## config.mk

```make
export PLATFORM = ihp-sg13g2
export DESIGN_NAME = if_id_fetch_unit
export DESIGN_NICKNAME = d
export VERILOG_FILES = /design/src/rtl/if_id_fetch_unit.sv
export SDC_FILE = /design/constraint.sdc
export NUM_CORES = 1
export LEC_CHECK = 0
export BUFFER_PORTS_ARGS = -buffer_cell sg13g2_buf_2
export CAP_MARGIN = 10
export CORE_ASPECT_RATIO = 1.25
export CORE_MARGIN = 18
export CORE_UTILIZATION = 52
export CTS_CLUSTER_DIAMETER = 150
export CTS_CLUSTER_SIZE = 7
export DETAILED_ROUTE_END_ITERATION = 6
export GPL_TIMING_DRIVEN = 0
export PLACE_DENSITY = 0.8
export SLEW_MARGIN = 20
export SYNTH_ARGS = -nofsm -noshare
export SYNTH_HDL_FRONTEND = slang
export SYNTH_SLANG_ARGS = --single-unit
```

## constraint.sdc

```tcl
create_clock -name clk -period 2.3 [get_ports clk]
set_clock_uncertainty 0.05 [all_clocks]
set_input_delay 0.23 -clock clk [delete_from_list [all_inputs] [get_ports clk]]
set_output_delay 0.23 -clock clk [all_outputs]
set_load 0.05 [all_outputs]
```

## src/rtl/if_id_fetch_unit.sv

```systemverilog
// -----------------------------------------------------------------------------
// if_id_fetch_unit
//
// Fetch PC register and IF/ID pipeline register of the 5-stage MIPS core.
// The next-PC logic hands in npc every cycle. This block registers npc as the
// fetch PC, captures the fetched word into ID, and supplies the ID-stage link
// values (PC+4 as the branch base, PC+8 as the jal link). It also owns stall
// hold, bubble insertion on flush and a count of accepted fetches.
//
// Edge priority: reset > stall > flush_id > normal advance.
//
// Ports
//   clk        in   1   core clock, rising edge
//   reset      in   1   synchronous active-high reset
//   npc        in  32   next fetch PC
//   stall      in   1   hold PC and IF/ID
//   flush_id   in   1   load a bubble into IF/ID (PC still advances)
//   instr_if   in  32   IM read data at pc_if
//   pc_if      out 32   fetch PC (IM address)
//   instr_id   out 32   instruction in ID (0 = sll nop when bubble)
//   pc_id      out 32   PC+4 of the ID instruction
//   pc8_id     out 32   PC+8 of the ID instruction
//   valid_id   out  1   ID holds a real fetched instruction
//   fetch_cnt  out 32   accepted fetches, wraps modulo 2^32
//   adel_id    out  1   ID instruction came from an illegal fetch address
//
// Optional feature macro: FETCH_ADDR_CHECK_EN
//   When defined, npc is checked for word alignment and for lying inside
//   [IM_BASE, IM_BASE+4*IM_WORDS). An illegal fetch still advances the PC with
//   its low bits cleared, but the instruction reaches ID as 0 with adel_id=1.
//   When undefined, adel_id is constant 0 and npc[1:0] is ignored.
// -----------------------------------------------------------------------------
module if_id_fetch_unit #(
   parameter logic [31:0] RESET_PC = 32'h0000_3000,
   parameter logic [31:0] IM_BASE  = 32'h0000_3000,
   parameter int unsigned IM_WORDS = 1024
) (
   input  logic        clk,
   input  logic        reset,
   input  logic [31:0] npc,
   input  logic        stall,
   input  logic        flush_id,
   input  logic [31:0] instr_if,
   output logic [31:0] pc_if,
   output logic [31:0] instr_id,
   output logic [31:0] pc_id,
   output logic [31:0] pc8_id,
   output logic        valid_id,
   output logic [31:0] fetch_cnt,
   output logic        adel_id
);

   // State registers
   logic [31:0] pc_r;
   logic [31:0] instr_id_r;
   logic [31:0] pc_id_r;
   logic [31:0] pc8_id_r;
   logic        valid_id_r;
   logic [31:0] fetch_cnt_r;
   logic        adel_id_r;

   // Next-state values
   logic [31:0] pc_nxt_s;
   logic [31:0] instr_id_nxt_s;
   logic [31:0] pc_id_nxt_s;
   logic [31:0] pc8_id_nxt_s;
   logic        valid_id_nxt_s;
   logic [31:0] fetch_cnt_nxt_s;
   logic        adel_id_nxt_s;

   // What a normal advance loads into ID (may be replaced by the address check)
   logic [31:0] adv_instr_s;
   logic        adv_adel_s;

   // PCs are always word aligned; the low bits of npc never reach pc_if.
   logic [31:0] npc_aligned_s;
   assign npc_aligned_s = {npc[31:2], 2'b00};

`ifdef FETCH_ADDR_CHECK_EN
   // One past the last legal byte address; 33 bits so a region ending at the
   // top of the address space does not wrap to zero.
   localparam logic [32:0] IM_LIMIT = {1'b0, IM_BASE} + (33'(IM_WORDS) * 33'd4);

   logic npc_bad_s;
   logic bad_r;

   assign npc_bad_s = (npc[1:0] != 2'b00)
                   || ({1'b0, npc} <  {1'b0, IM_BASE})
                   || ({1'b0, npc} >= IM_LIMIT);

   // The legality flag travels with pc_if: loaded whenever the PC loads.
   always_ff @(posedge clk) begin
      if (reset) begin
         bad_r <= 1'b0;
      end else if (!stall) begin
         bad_r <= npc_bad_s;
      end else begin
         bad_r <= bad_r;
      end
   end

   // An illegal fetch delivers a nop to ID and raises the address-error flag.
   assign adv_instr_s = bad_r ? 32'd0 : instr_if;
   assign adv_adel_s  = bad_r;
`else
   assign adv_instr_s = instr_if;
   assign adv_adel_s  = 1'b0;

   // Parameters and npc low bits have no function without the address check.
   logic unused_s;
   assign unused_s = ^{IM_BASE, 32'(IM_WORDS), npc[1:0]};
`endif

   // Next-state selection for PC and IF/ID: stall holds, flush bubbles, else advance
   always_comb begin
      pc_nxt_s        = pc_r;
      instr_id_nxt_s  = instr_id_r;
      pc_id_nxt_s     = pc_id_r;
      pc8_id_nxt_s    = pc8_id_r;
      valid_id_nxt_s  = valid_id_r;
      fetch_cnt_nxt_s = fetch_cnt_r;
      adel_id_nxt_s   = adel_id_r;
      if (stall) begin
         // flush_id is deliberately ignored here; the requester keeps it high
         // until the stall drops, so the bubble is inserted then.
         pc_nxt_s        = pc_r;
         instr_id_nxt_s  = instr_id_r;
         valid_id_nxt_s  = valid_id_r;
         fetch_cnt_nxt_s = fetch_cnt_r;
      end else if (flush_id) begin
         pc_nxt_s        = npc_aligned_s;
         instr_id_nxt_s  = 32'd0;
         pc_id_nxt_s     = 32'd0;
         pc8_id_nxt_s    = 32'd0;
         valid_id_nxt_s  = 1'b0;
         adel_id_nxt_s   = 1'b0;
         fetch_cnt_nxt_s = fetch_cnt_r;
      end else begin
         pc_nxt_s        = npc_aligned_s;
         instr_id_nxt_s  = adv_instr_s;
         pc_id_nxt_s     = pc_r + 32'd4;
         pc8_id_nxt_s    = pc_r + 32'd8;
         valid_id_nxt_s  = 1'b1;
         adel_id_nxt_s   = adv_adel_s;
         fetch_cnt_nxt_s = fetch_cnt_r + 32'd1;
      end
   end

   // PC and IF/ID register bank; reset overrides stall and flush
   always_ff @(posedge clk) begin
      if (reset) begin
         pc_r        <= RESET_PC;
         instr_id_r  <= 32'd0;
         pc_id_r     <= 32'd0;
         pc8_id_r    <= 32'd0;
         valid_id_r  <= 1'b0;
         fetch_cnt_r <= 32'd0;
         adel_id_r   <= 1'b0;
      end else begin
         pc_r        <= pc_nxt_s;
         instr_id_r  <= instr_id_nxt_s;
         pc_id_r     <= pc_id_nxt_s;
         pc8_id_r    <= pc8_id_nxt_s;
         valid_id_r  <= valid_id_nxt_s;
         fetch_cnt_r <= fetch_cnt_nxt_s;
         adel_id_r   <= adel_id_nxt_s;
      end
   end

   assign pc_if     = pc_r;
   assign instr_id  = instr_id_r;
   assign pc_id     = pc_id_r;
   assign pc8_id    = pc8_id_r;
   assign valid_id  = valid_id_r;
   assign fetch_cnt = fetch_cnt_r;
   assign adel_id   = adel_id_r;

endmodule

```

==> flow_summary.yaml, run 1 <==
run_status:
  status: "finished with violations"
  failed_checks: "fanout limit"
floorplanning:
  tap-cell-count: 0
  dieArea_um2: 39470
  start_util_pct: 53.30
  num_rows: 47
  fp.coreArea_um2: 25750
  die_w_um: 181.3
  die_h_um: 217.7
  num_io_pins: 230
yosys:
  synth-main-ff-cell: "dfrbpq_1"
  synth_seq_cells: 155
  yosysSeqAreaShare_pct: 55.32
  synth_xor_area_share_pct: 8.248
  ys_warn_count: 1
  synth_common_cells: "dfrbpq_1 (155), nand2_1 (106), nor2_1 (79), buf_1 (56), o21ai_1 (55)"
  synth_top_area_share_pct: 55.32
  synth_area_um2: 13730
  synth_largest_area_cell: "dfrbpq_1"
  synth-compound-area-share_pct: 9.757
  synth_simple_gate_area_share_pct: 20.26
  avgSynthCellArea_um2: 17.55
  synth_most_common_cell: "dfrbpq_1"
  synthTopCellsByArea: "dfrbpq_1 (55%), nand2_1 (5.6%), xor2_1 (5.6%)"
  synth_comb_area_leader: "simple AND/OR/NAND/NOR gates"
  synth_mux_area_share_pct: 0.3966
  syn_inst: 782
  synth_cell_type_count: 32
min_path:
  hold_end: "pc_if[26]"
  hold_depth: 3
  min_from: "npc[26]"
  hp-class: "input pin to flop"
route:
  wl_metal4_um: 1347
  via_per_inst: 5.475
  firstDrtPassIters: 5
  ant_nets: 0
  wl_per_cell_um: 26.69
  metal2_length_um: 19500
  drt-initial-drc-count: 378
  drc: 0
  metal3WireLength_um: 14250
  finalWirelength_um: 35100
  vias: 7200
worst_setup_path:
  reg2reg_depth: 11
  regToRegSetupSlack_ps: 130
  r2r_end: "pc8_id[26]"
  crit_arrival_ps: 2360
  worstPathMaxFanout: 8
  worst_setup_path_end_kind: "flop"
  cp.required_ps: 2490
  critical_path_class: "flop to flop"
  slowest_delay_ps: 320
  crit_chain: "buf_16 > buf_1 > nand4_1 > buf_4 > buf_1 > nor3_2 > buf_8 > buf_1 > nand4_1 > xor2_1 > o21ai_1"
  r2r_start: "pc_if[3]"
  crit_path_frequent_cell: "buf_1"
  cpMaxStageDelayCell: "nor3_2"
  crit_path_start_kind: "flop"
finish:
  fin_cells: 1315
  fin_area_um2: 19600
  areaGrowthSynthToFinish_pct: 42.74
  nNetsFinal: 1380
  drive_above_1_share_pct: 22.43
  antenna_cells: 0
  num-fill-cells: 1076
sta:
  slew_headroom_pct: 84.67
  post-route-period-util_pct: 94.47
  post-route-min-period_ps: 2173
  rsz0062_at_grt: "no"
  fmax_mhz: 460.2
  drv_slew: 0
  hold_viol_final: 0
  holdWs_ps: 17.70
  fin_setup_tns_ps: 0
  worstMarginPinSlew_ps: 384.5
  drv_fanout: 1
  setup_violations: 0
place:
  port_buffers: 219
  dp_hpwl_um: 26520
  placed_area_um2: 17230
  gp_congestion: 0.5779
  dp.cells: 1210
global_routing:
  grt_pass1_vias: 7336
  antenna_found_initial: 0
  grt_remaining_overflow: 0
  grt.total_usage_pct: 11.76
  grt_pass1_wl_um: 52800
  grt_max_degree: 17
flow_run:
  maxCapViolCount: 0
power_and_ir_drop:
  p_per_area_nw_per_um2: 373.9
  max-vdd-ir-drop_mv: 7.907
  p_leak_nw: 539.0
clock_tree:
  cts.htree.levels: 5
  clkTransAtPathRegs_ps: 30
  clk_latency_ps: 370
  post-cts-setup-buffer-count: 0
  numClockSinks: 155
  cts_tree: "done"
  cts-root-buf: "buf_8"
  cts_buffer_depth: 3
  cts_made_buffers: 49
worst max-delay path by stage:
stage	startpoint	to	slack, ps	cells after the start
detailed placement	pc_if[3]	pc8_id[26]	170	11
finish	pc_if[3]	pc8_id[26]	130	11
global route	pc_if[3]	pc8_id[26]	10	11
floorplan	pc_if[3]	pc8_id[26]	790	8
global placement	flush_id	fetch_cnt[30]	750	9
CTS	pc_if[3]	pc8_id[26]	150	11
report_power, final:
group | switching (mW) | internal [mW]
clock network | 0.933 | 2.07
logic | 0.346 | 0.205
registers | 0.0373 | 3.74
total | 1.32 | 6.01
metal layers:
layer   up-vias  track usage (%)  part of all wire [%]
Metal1     3667                -                     -
Metal2     3336            31.74                    56
Metal3      195            16.72                    41
Metal4        2           0.4186                   3.8
Metal5        -                0                0.0085
cells in the final DEF (no fill, tap or decap), drive strengths merged, types with 26 or more instances in the layout:
cell type and instances:
buf 393, dfrbpq 155, tiehi 155, nand2 106, nor2 79, o21ai 55, xor2 53, dlygate4sd3 51
a22oi 42, a21oi 41, nand2b 29, nand3 26
flip-flops by register name, summed over array words and instances (netlist names):
signal	flops
instr_id	32
pc8_id	30
pc_id	30
valid_id	1
fetch_cnt	32
pc_if	30
area by class of cell:
type / count / area (um^2) / area share [%]
clock inverter: 5 / 27.22 / 0.1389
tie: 162 / 1176 / 6.000
clock buffer: 49 / 1504 / 7.676
sequential: 155 / 7593 / 38.75
inverter: 7 / 38.10 / 0.1944
buffer: 76 / 772.9 / 3.944
multi-input combinational: 542 / 5309 / 27.09
timing repair buffer: 319 / 3175 / 16.20
metrics by stage:
step | total power [mW] | setup slack [ps] | utilization, %
after floorplan | 4.108 | 785.1 | -
after global placement | 4.259 | 746.4 | 65.53
after detailed placement | 4.287 | 173.2 | 66.91
after CTS | 7.331 | 146.1 | 76.03
after global routing | 7.507 | 12.11 | 76.09
final | 7.326 | 127.1 | 76.09
what timing repair did:
item                                    in CTS  in global routing
hold buffers                                50                  1
resized for setup                            0                  0
hold endpoints to repair                    50                  1
endpoints found under the setup margin       0                  0
cells by family (layout without fill, tap and decap cells):
family / count (synthesis) / count (layout)
AO/OA/AOI/OAI: 139 / 139
multiplexers: 3 / 3
AND/OR/NAND/NOR: 322 / 322
other: 2 / 162
flip-flops: 155 / 155
XOR/XNOR: 78 / 78
buffers and inverters: 83 / 456
critical path, delay by kind of cell (launching register included):
kind                   cells  cell delay, ps
buffers and inverters      6             910
AND/OR/NAND/NOR            3             650
AO/OA/AOI/OAI              1              80
XOR/XNOR                   1             140
flip-flops                 1             220
No activity file was read; power rests on OpenSTA's default activity.
==> run 2, diff against run 1 <==
--- a/config.mk
+++ b/config.mk
@@ -9,12 +9,12 @@
 export CAP_MARGIN = 10
 export CORE_ASPECT_RATIO = 1.25
 export CORE_MARGIN = 18
-export CORE_UTILIZATION = 52
+export CORE_UTILIZATION = 55
 export CTS_CLUSTER_DIAMETER = 150
 export CTS_CLUSTER_SIZE = 7
 export DETAILED_ROUTE_END_ITERATION = 6
 export GPL_TIMING_DRIVEN = 0
-export PLACE_DENSITY = 0.8
+export PLACE_DENSITY = 0.85
 export SLEW_MARGIN = 20
 export SYNTH_ARGS = -nofsm -noshare
 export SYNTH_HDL_FRONTEND = slang
==> run 2 against run 1 <==
  * Clock power barely moved
  * Via count rose by 2.6%
  * Largest power group unchanged
  * Register-to-register slack improved by 70 ps
  * Critical path depth rose by 1
  * Sequential cell count did not move
  * Final cell count fell by 0.38%
  * Sequential share of layout area rose by 0.17 points
  * The run still ends with fanout limit unresolved
==> flow_summary.yaml, run 2 (synthesis gave the netlist of run 1 again) <==
run_status:
  status: "finished with violations"
  failed_checks: "fanout limit"
power_and_ir_drop:
  pwr-share-comb_pct: 7.5
  max-vdd-ir-drop_mv: 9.961
  power.share.sequential_pct: 51.4
  power_mw: 7.344
  p_per_area_nw_per_um2: 376.4
  p_int_mw: 6.003
  netSwitchingFraction_pct: 18.26
  net-switching-power_mw: 1.341
  clkPwrFrac_pct: 41.1
  p_leak_nw: 459.6
route:
  drc: 0
  via_per_inst: 5.640
  finalWirelength_um: 36440
  wl_per_cell_um: 27.81
  drt-initial-drc-count: 483
  firstDrtPassIters: 5
  vias: 7388
  ant_nets: 0
global_routing:
  grt_max_degree: 17
  grt_remaining_overflow: 0
  antenna_found_initial: 0
  grt_pass1_vias: 7289
  grt_pass1_wl_um: 54090
  grt.total_usage_pct: 12.78
floorplanning:
  die_h_um: 212.6
  die_w_um: 177.3
  num_io_pins: 230
  dieArea_um2: 37700
  num_rows: 46
  start_util_pct: 56.14
  tap-cell-count: 0
  fp.coreArea_um2: 24450
finish:
  drive_above_1_share_pct: 22.60
  register_area_um2: 7593
  mostFrequentLayoutCells: "buf_2 (224), dfrbpq_1 (155), tiehi (155)"
  areaGrowthSynthToFinish_pct: 42.14
  multiInputGateArea_um2: 5309
  num-fill-cells: 975
  antenna_cells: 0
  nNetsFinal: 1375
  fin_area_um2: 19510
  layout_commonest_cell: "buf_2"
place:
  placed_area_um2: 17230
  gp_congestion: 0.5662
  port_buffers: 219
  dp_hpwl_um: 26770
sta:
  rsz0062_at_grt: "no"
  drv_fanout: 1
  setup_violations: 0
  hold_viol_final: 0
  slew_headroom_pct: 84.67
  post-route-min-period_ps: 2107
  fmax_mhz: 474.5
  post-route-period-util_pct: 91.62
  fin_setup_tns_ps: 0
  drv_slew: 0
  worstMarginPinSlew_ps: 384.3
clock_tree:
  cts.htree.levels: 5
  cts_buffer_depth: 3
  clkTransAtPathRegs_ps: 30
  clk_latency_ps: 370
  numClockSinks: 155
  cts-root-buf: "buf_8"
  cts_made_buffers: 49
  cts_tree: "done"
worst_setup_path:
  slowest_delay_ps: 220
  cpMaxStageDelayCell: "dfrbpq_1"
  crit_chain: "buf_16 > buf_1 > nand4_1 > buf_4 > buf_1 > nor3_2 > buf_8 > buf_8 > buf_1 > nand4_1 > xor2_1 > o21ai_1"
  crit_path_frequent_cell: "buf_1"
  worst_setup_path_end_kind: "flop"
  cp.required_ps: 2490
  critical_path_class: "flop to flop"
  crit_arrival_ps: 2290
  worstPathMaxFanout: 8
  crit_path_start_kind: "flop"
min_path:
  hp-class: "input pin to flop"
flow_run:
  maxCapViolCount: 0
-- run 2: cell types whose count changed in the layout (fill, tap and decap cells not counted), sizes merged --
cell,change
dlygate4sd3,-7
buf,+2
-- run 2: per-stage QoR --
step	hold slack, ps	cells	util [%]	setup slack, ps
floorplan	294.5	942	-	785.1
global placement	221.2	1161	69.01	727.1
detailed placement	225.0	1210	70.46	69.71
CTS	0.1003	1306	79.53	34.66
global route	3.129	1310	79.79	46.62
finish	17.88	1310	79.79	192.7
-- run 2: area by class of cell --
cell class | count | share of cell area, %
buffer | 76 | 3.961
clock buffer | 49 | 7.709
multi-input combinational | 542 | 27.21
timing repair buffer | 314 | 15.85
sequential | 155 | 38.92
clock inverter | 5 | 0.1395
inverter | 7 | 0.1953
tie | 162 | 6.026
-- run 2: worst paths after layout --
kind / from / endpoint / slack [ps] / cells past startpoint
worst min register to register: pc_id[14] / pc_id[14] / 230 / 2
worst max register to register: pc_if[3] / pc8_id[26] / 190 / 12
worst min-delay path: npc[24] / pc_if[24] / 20 / 3
worst max-delay path: pc_if[3] / pc8_id[26] / 190 / 12
-- run 2: power groups by stage --
stage	Clock (mW)	Combinational, mW	Sequential, mW
after global placement	0	0.455	3.80
after detailed placement	0	0.481	3.80
after CTS	3.02	0.530	3.77
final	3.02	0.547	3.78
after floorplan	0	0.193	3.92
after global routing	3.15	0.583	3.78
-- run 2: worst max-delay path: cells and delay by family (launching register included) --
kind	cells	cell delay [ps]
buffers and inverters	7	930
AND/OR/NAND/NOR	3	530
flip-flops	1	220
AO/OA/AOI/OAI	1	90
XOR/XNOR	1	140
-- run 2: layer usage --
metal   wire [um]  vias to the layer above  global-route usage, %
Metal5          4                        -                      0
Metal4       2250                        2                 0.4282
Metal1          -                     3656                      -
Metal2      20050                     3416                  35.73
Metal3      14130                      314                  17.12
-- run 2: repair_timing --
item | 4_1_cts | 5_1_grt
setup buffers | 0 | 2
gates resized for setup | 0 | 0
endpoints found under the hold margin | 42 | 2
endpoints found under the setup margin | 0 | 2
hold buffers | 42 | 2
==> run 3, diff against run 2 <==
--- a/config.mk
+++ b/config.mk
@@ -9,12 +9,12 @@
 export CAP_MARGIN = 10
 export CORE_ASPECT_RATIO = 1.25
 export CORE_MARGIN = 18
-export CORE_UTILIZATION = 55
+export CORE_UTILIZATION = 53
 export CTS_CLUSTER_DIAMETER = 150
 export CTS_CLUSTER_SIZE = 7
 export DETAILED_ROUTE_END_ITERATION = 6
 export GPL_TIMING_DRIVEN = 0
-export PLACE_DENSITY = 0.85
+export PLACE_DENSITY = 0.82
 export SLEW_MARGIN = 20
 export SYNTH_ARGS = -nofsm -noshare
 export SYNTH_HDL_FRONTEND = slang
==> constraint.sdc (replaced) <==
create_clock -name clk -period 2.21 [get_ports clk]
set_clock_uncertainty 0.05 [all_clocks]
set_input_delay 0.221 -clock clk [delete_from_list [all_inputs] [get_ports clk]]
set_output_delay 0.221 -clock clk [all_outputs]
set_load 0.05 [all_outputs]
==> run 3 against run 2 <==
  * The run still ends with fanout limit unresolved
  * Final cell count grew 0.99%
  * Register-to-register slack is essentially flat
  * Non-clock buffer count grew 13
==> flow_summary.yaml, run 3 (synthesis gave the netlist of run 1 again) <==
min_path:
  hp-class: "input pin to flop"
finish:
  areaGrowthSynthToFinish_pct: 43.58
  nNetsFinal: 1388
  layout_commonest_cell: "buf_2"
  mostFrequentLayoutCells: "buf_2 (225), dfrbpq_1 (155), tiehi (155)"
  fin_area_um2: 19710
  drive_above_1_share_pct: 22.37
  antenna_cells: 0
  fin_util_pct: 77.30
global_routing:
  grt_remaining_overflow: 0
  grt_pass1_vias: 7400
  grt_use_metal4_pct: 0.5192
  grt_pass1_wl_um: 53120
  gr-usage-metal3_pct: 16.79
  grt.total_usage_pct: 12.15
  top_usage_layer: "Metal2"
  antenna_found_initial: 0
  grt_max_degree: 17
  grt_use_metal2_pct: 33.09
run_status:
  failed_checks: "fanout limit"
  status: "finished with violations"
floorplanning:
  dieArea_um2: 38860
  die_h_um: 215.9
  num_rows: 47
  die_w_um: 180.0
  num_io_pins: 230
  start_util_pct: 53.84
  fp.coreArea_um2: 25500
  tap-cell-count: 0
route:
  wl_per_cell_um: 26.76
  drc: 0
  via_per_inst: 5.474
  drt-initial-drc-count: 406
  finalWirelength_um: 35400
  vias: 7242
  firstDrtPassIters: 4
  ant_nets: 0
clock_tree:
  cts.htree.levels: 5
  cts_made_buffers: 49
  numClockSinks: 155
  cts_tree: "done"
  clk_latency_ps: 370
  cts-root-buf: "buf_8"
  cts_buffer_depth: 3
  clkTransAtPathRegs_ps: 30
place:
  port_buffers: 219
  placed_area_um2: 17230
  dp_hpwl_um: 26870
  dp_slack_ps: -26.73
  gp_congestion: 0.5640
sta:
  post-route-period-util_pct: 91.72
  post-route-min-period_ps: 2027
  drv_fanout: 1
  drv_slew: 0
  fmax_mhz: 493.4
  hold_viol_final: 0
  rsz0062_at_grt: "no"
  worstMarginPinSlew_ps: 417.1
  setup_violations: 0
  fin_ws_ps: 183.1
  fin_setup_tns_ps: 0
  holdWs_ps: 19.04
  slew_headroom_pct: 83.37
worst_setup_path:
  path_delay_family: "buffers and inverters"
  slowest_delay_ps: 230
  critPathBufInv: 6
  cpMaxStageDelayCell: "dfrbpq_1"
  crit_arrival_ps: 2210
  crit_path_start_kind: "flop"
  critical_path_class: "flop to flop"
  worst_setup_path_end_kind: "flop"
  cp.required_ps: 2400
  crit_chain: "buf_16 > buf_1 > nand4_1 > buf_4 > buf_1 > nor3_2 > buf_8 > buf_2 > nand4_1 > xor2_1 > o21ai_1"
  worstPathMaxFanout: 8
power_and_ir_drop:
  p_leak_nw: 517.6
  p_per_area_nw_per_um2: 386.4
  max-vdd-ir-drop_mv: 12.23
flow_run:
  maxCapViolCount: 0
## run 3: cell count changes in the layout (fill, tap and decap cells not counted)
cell           previous run  this run
buf_2                   224       225
buf_8                    42        41
dlygate4sd3_1            44        57
## run 3: through the flow
stage | power (mW) | std cells
3_5_place_dp | 4.460 | 1210
4_1_cts | 7.611 | 1322
5_1_grt | 7.807 | 1323
2_1_floorplan | 4.276 | 942
3_3_place_gp | 4.432 | 1161
6_report | 7.616 | 1323
## run 3: where the power goes
part / internal [mW] / switching, mW
Sequential: 3.89 / 0.0388
Combinational: 0.219 / 0.361
Clock: 2.15 / 0.956
## run 3: what timing repair did
action                                  in CTS  in global routing
pin swaps                                    1                  1
hold endpoints to repair                    57                  0
endpoints found under the setup margin       2                  1
hold buffers                                57                  0
resized for setup                            0                  1
setup buffers                                1                  1
## run 3: routing by layer
| layer | vias up | wire, um |
|---|---|---|
| Metal5 | - | 0 |
| Metal1 | 3680 | - |
| Metal4 | 0 | 1810 |
| Metal3 | 252 | 13960 |
| Metal2 | 3310 | 19630 |
## run 3: final cells by class
cell class / count / area, um^2
multi-input cells: 542 / 5309
flip-flops and latches: 155 / 7593
inverters: 7 / 38.10
clock inverters: 5 / 27.22
clock buffers: 49 / 1504
tie cells: 162 / 1176
plain buffers: 76 / 772.9
fillers: 1038 / 5788
repair buffers: 327 / 3290
## run 3: final timing paths
kind | startpoint | end | slack [ps] | cells past startpoint
setup reg to reg | pc_if[3] | pc8_id[26] | 180 | 11
setup / recovery | pc_if[3] | pc8_id[26] | 180 | 11
hold reg to reg | pc8_id[24] | pc8_id[24] | 230 | 2
hold / removal | instr_if[17] | instr_id[17] | 20 | 3
## run 3: worst min-delay path, stage by stage
cell     delay [ps]
buf_2            60
a22oi_1          70
nor2_1           50
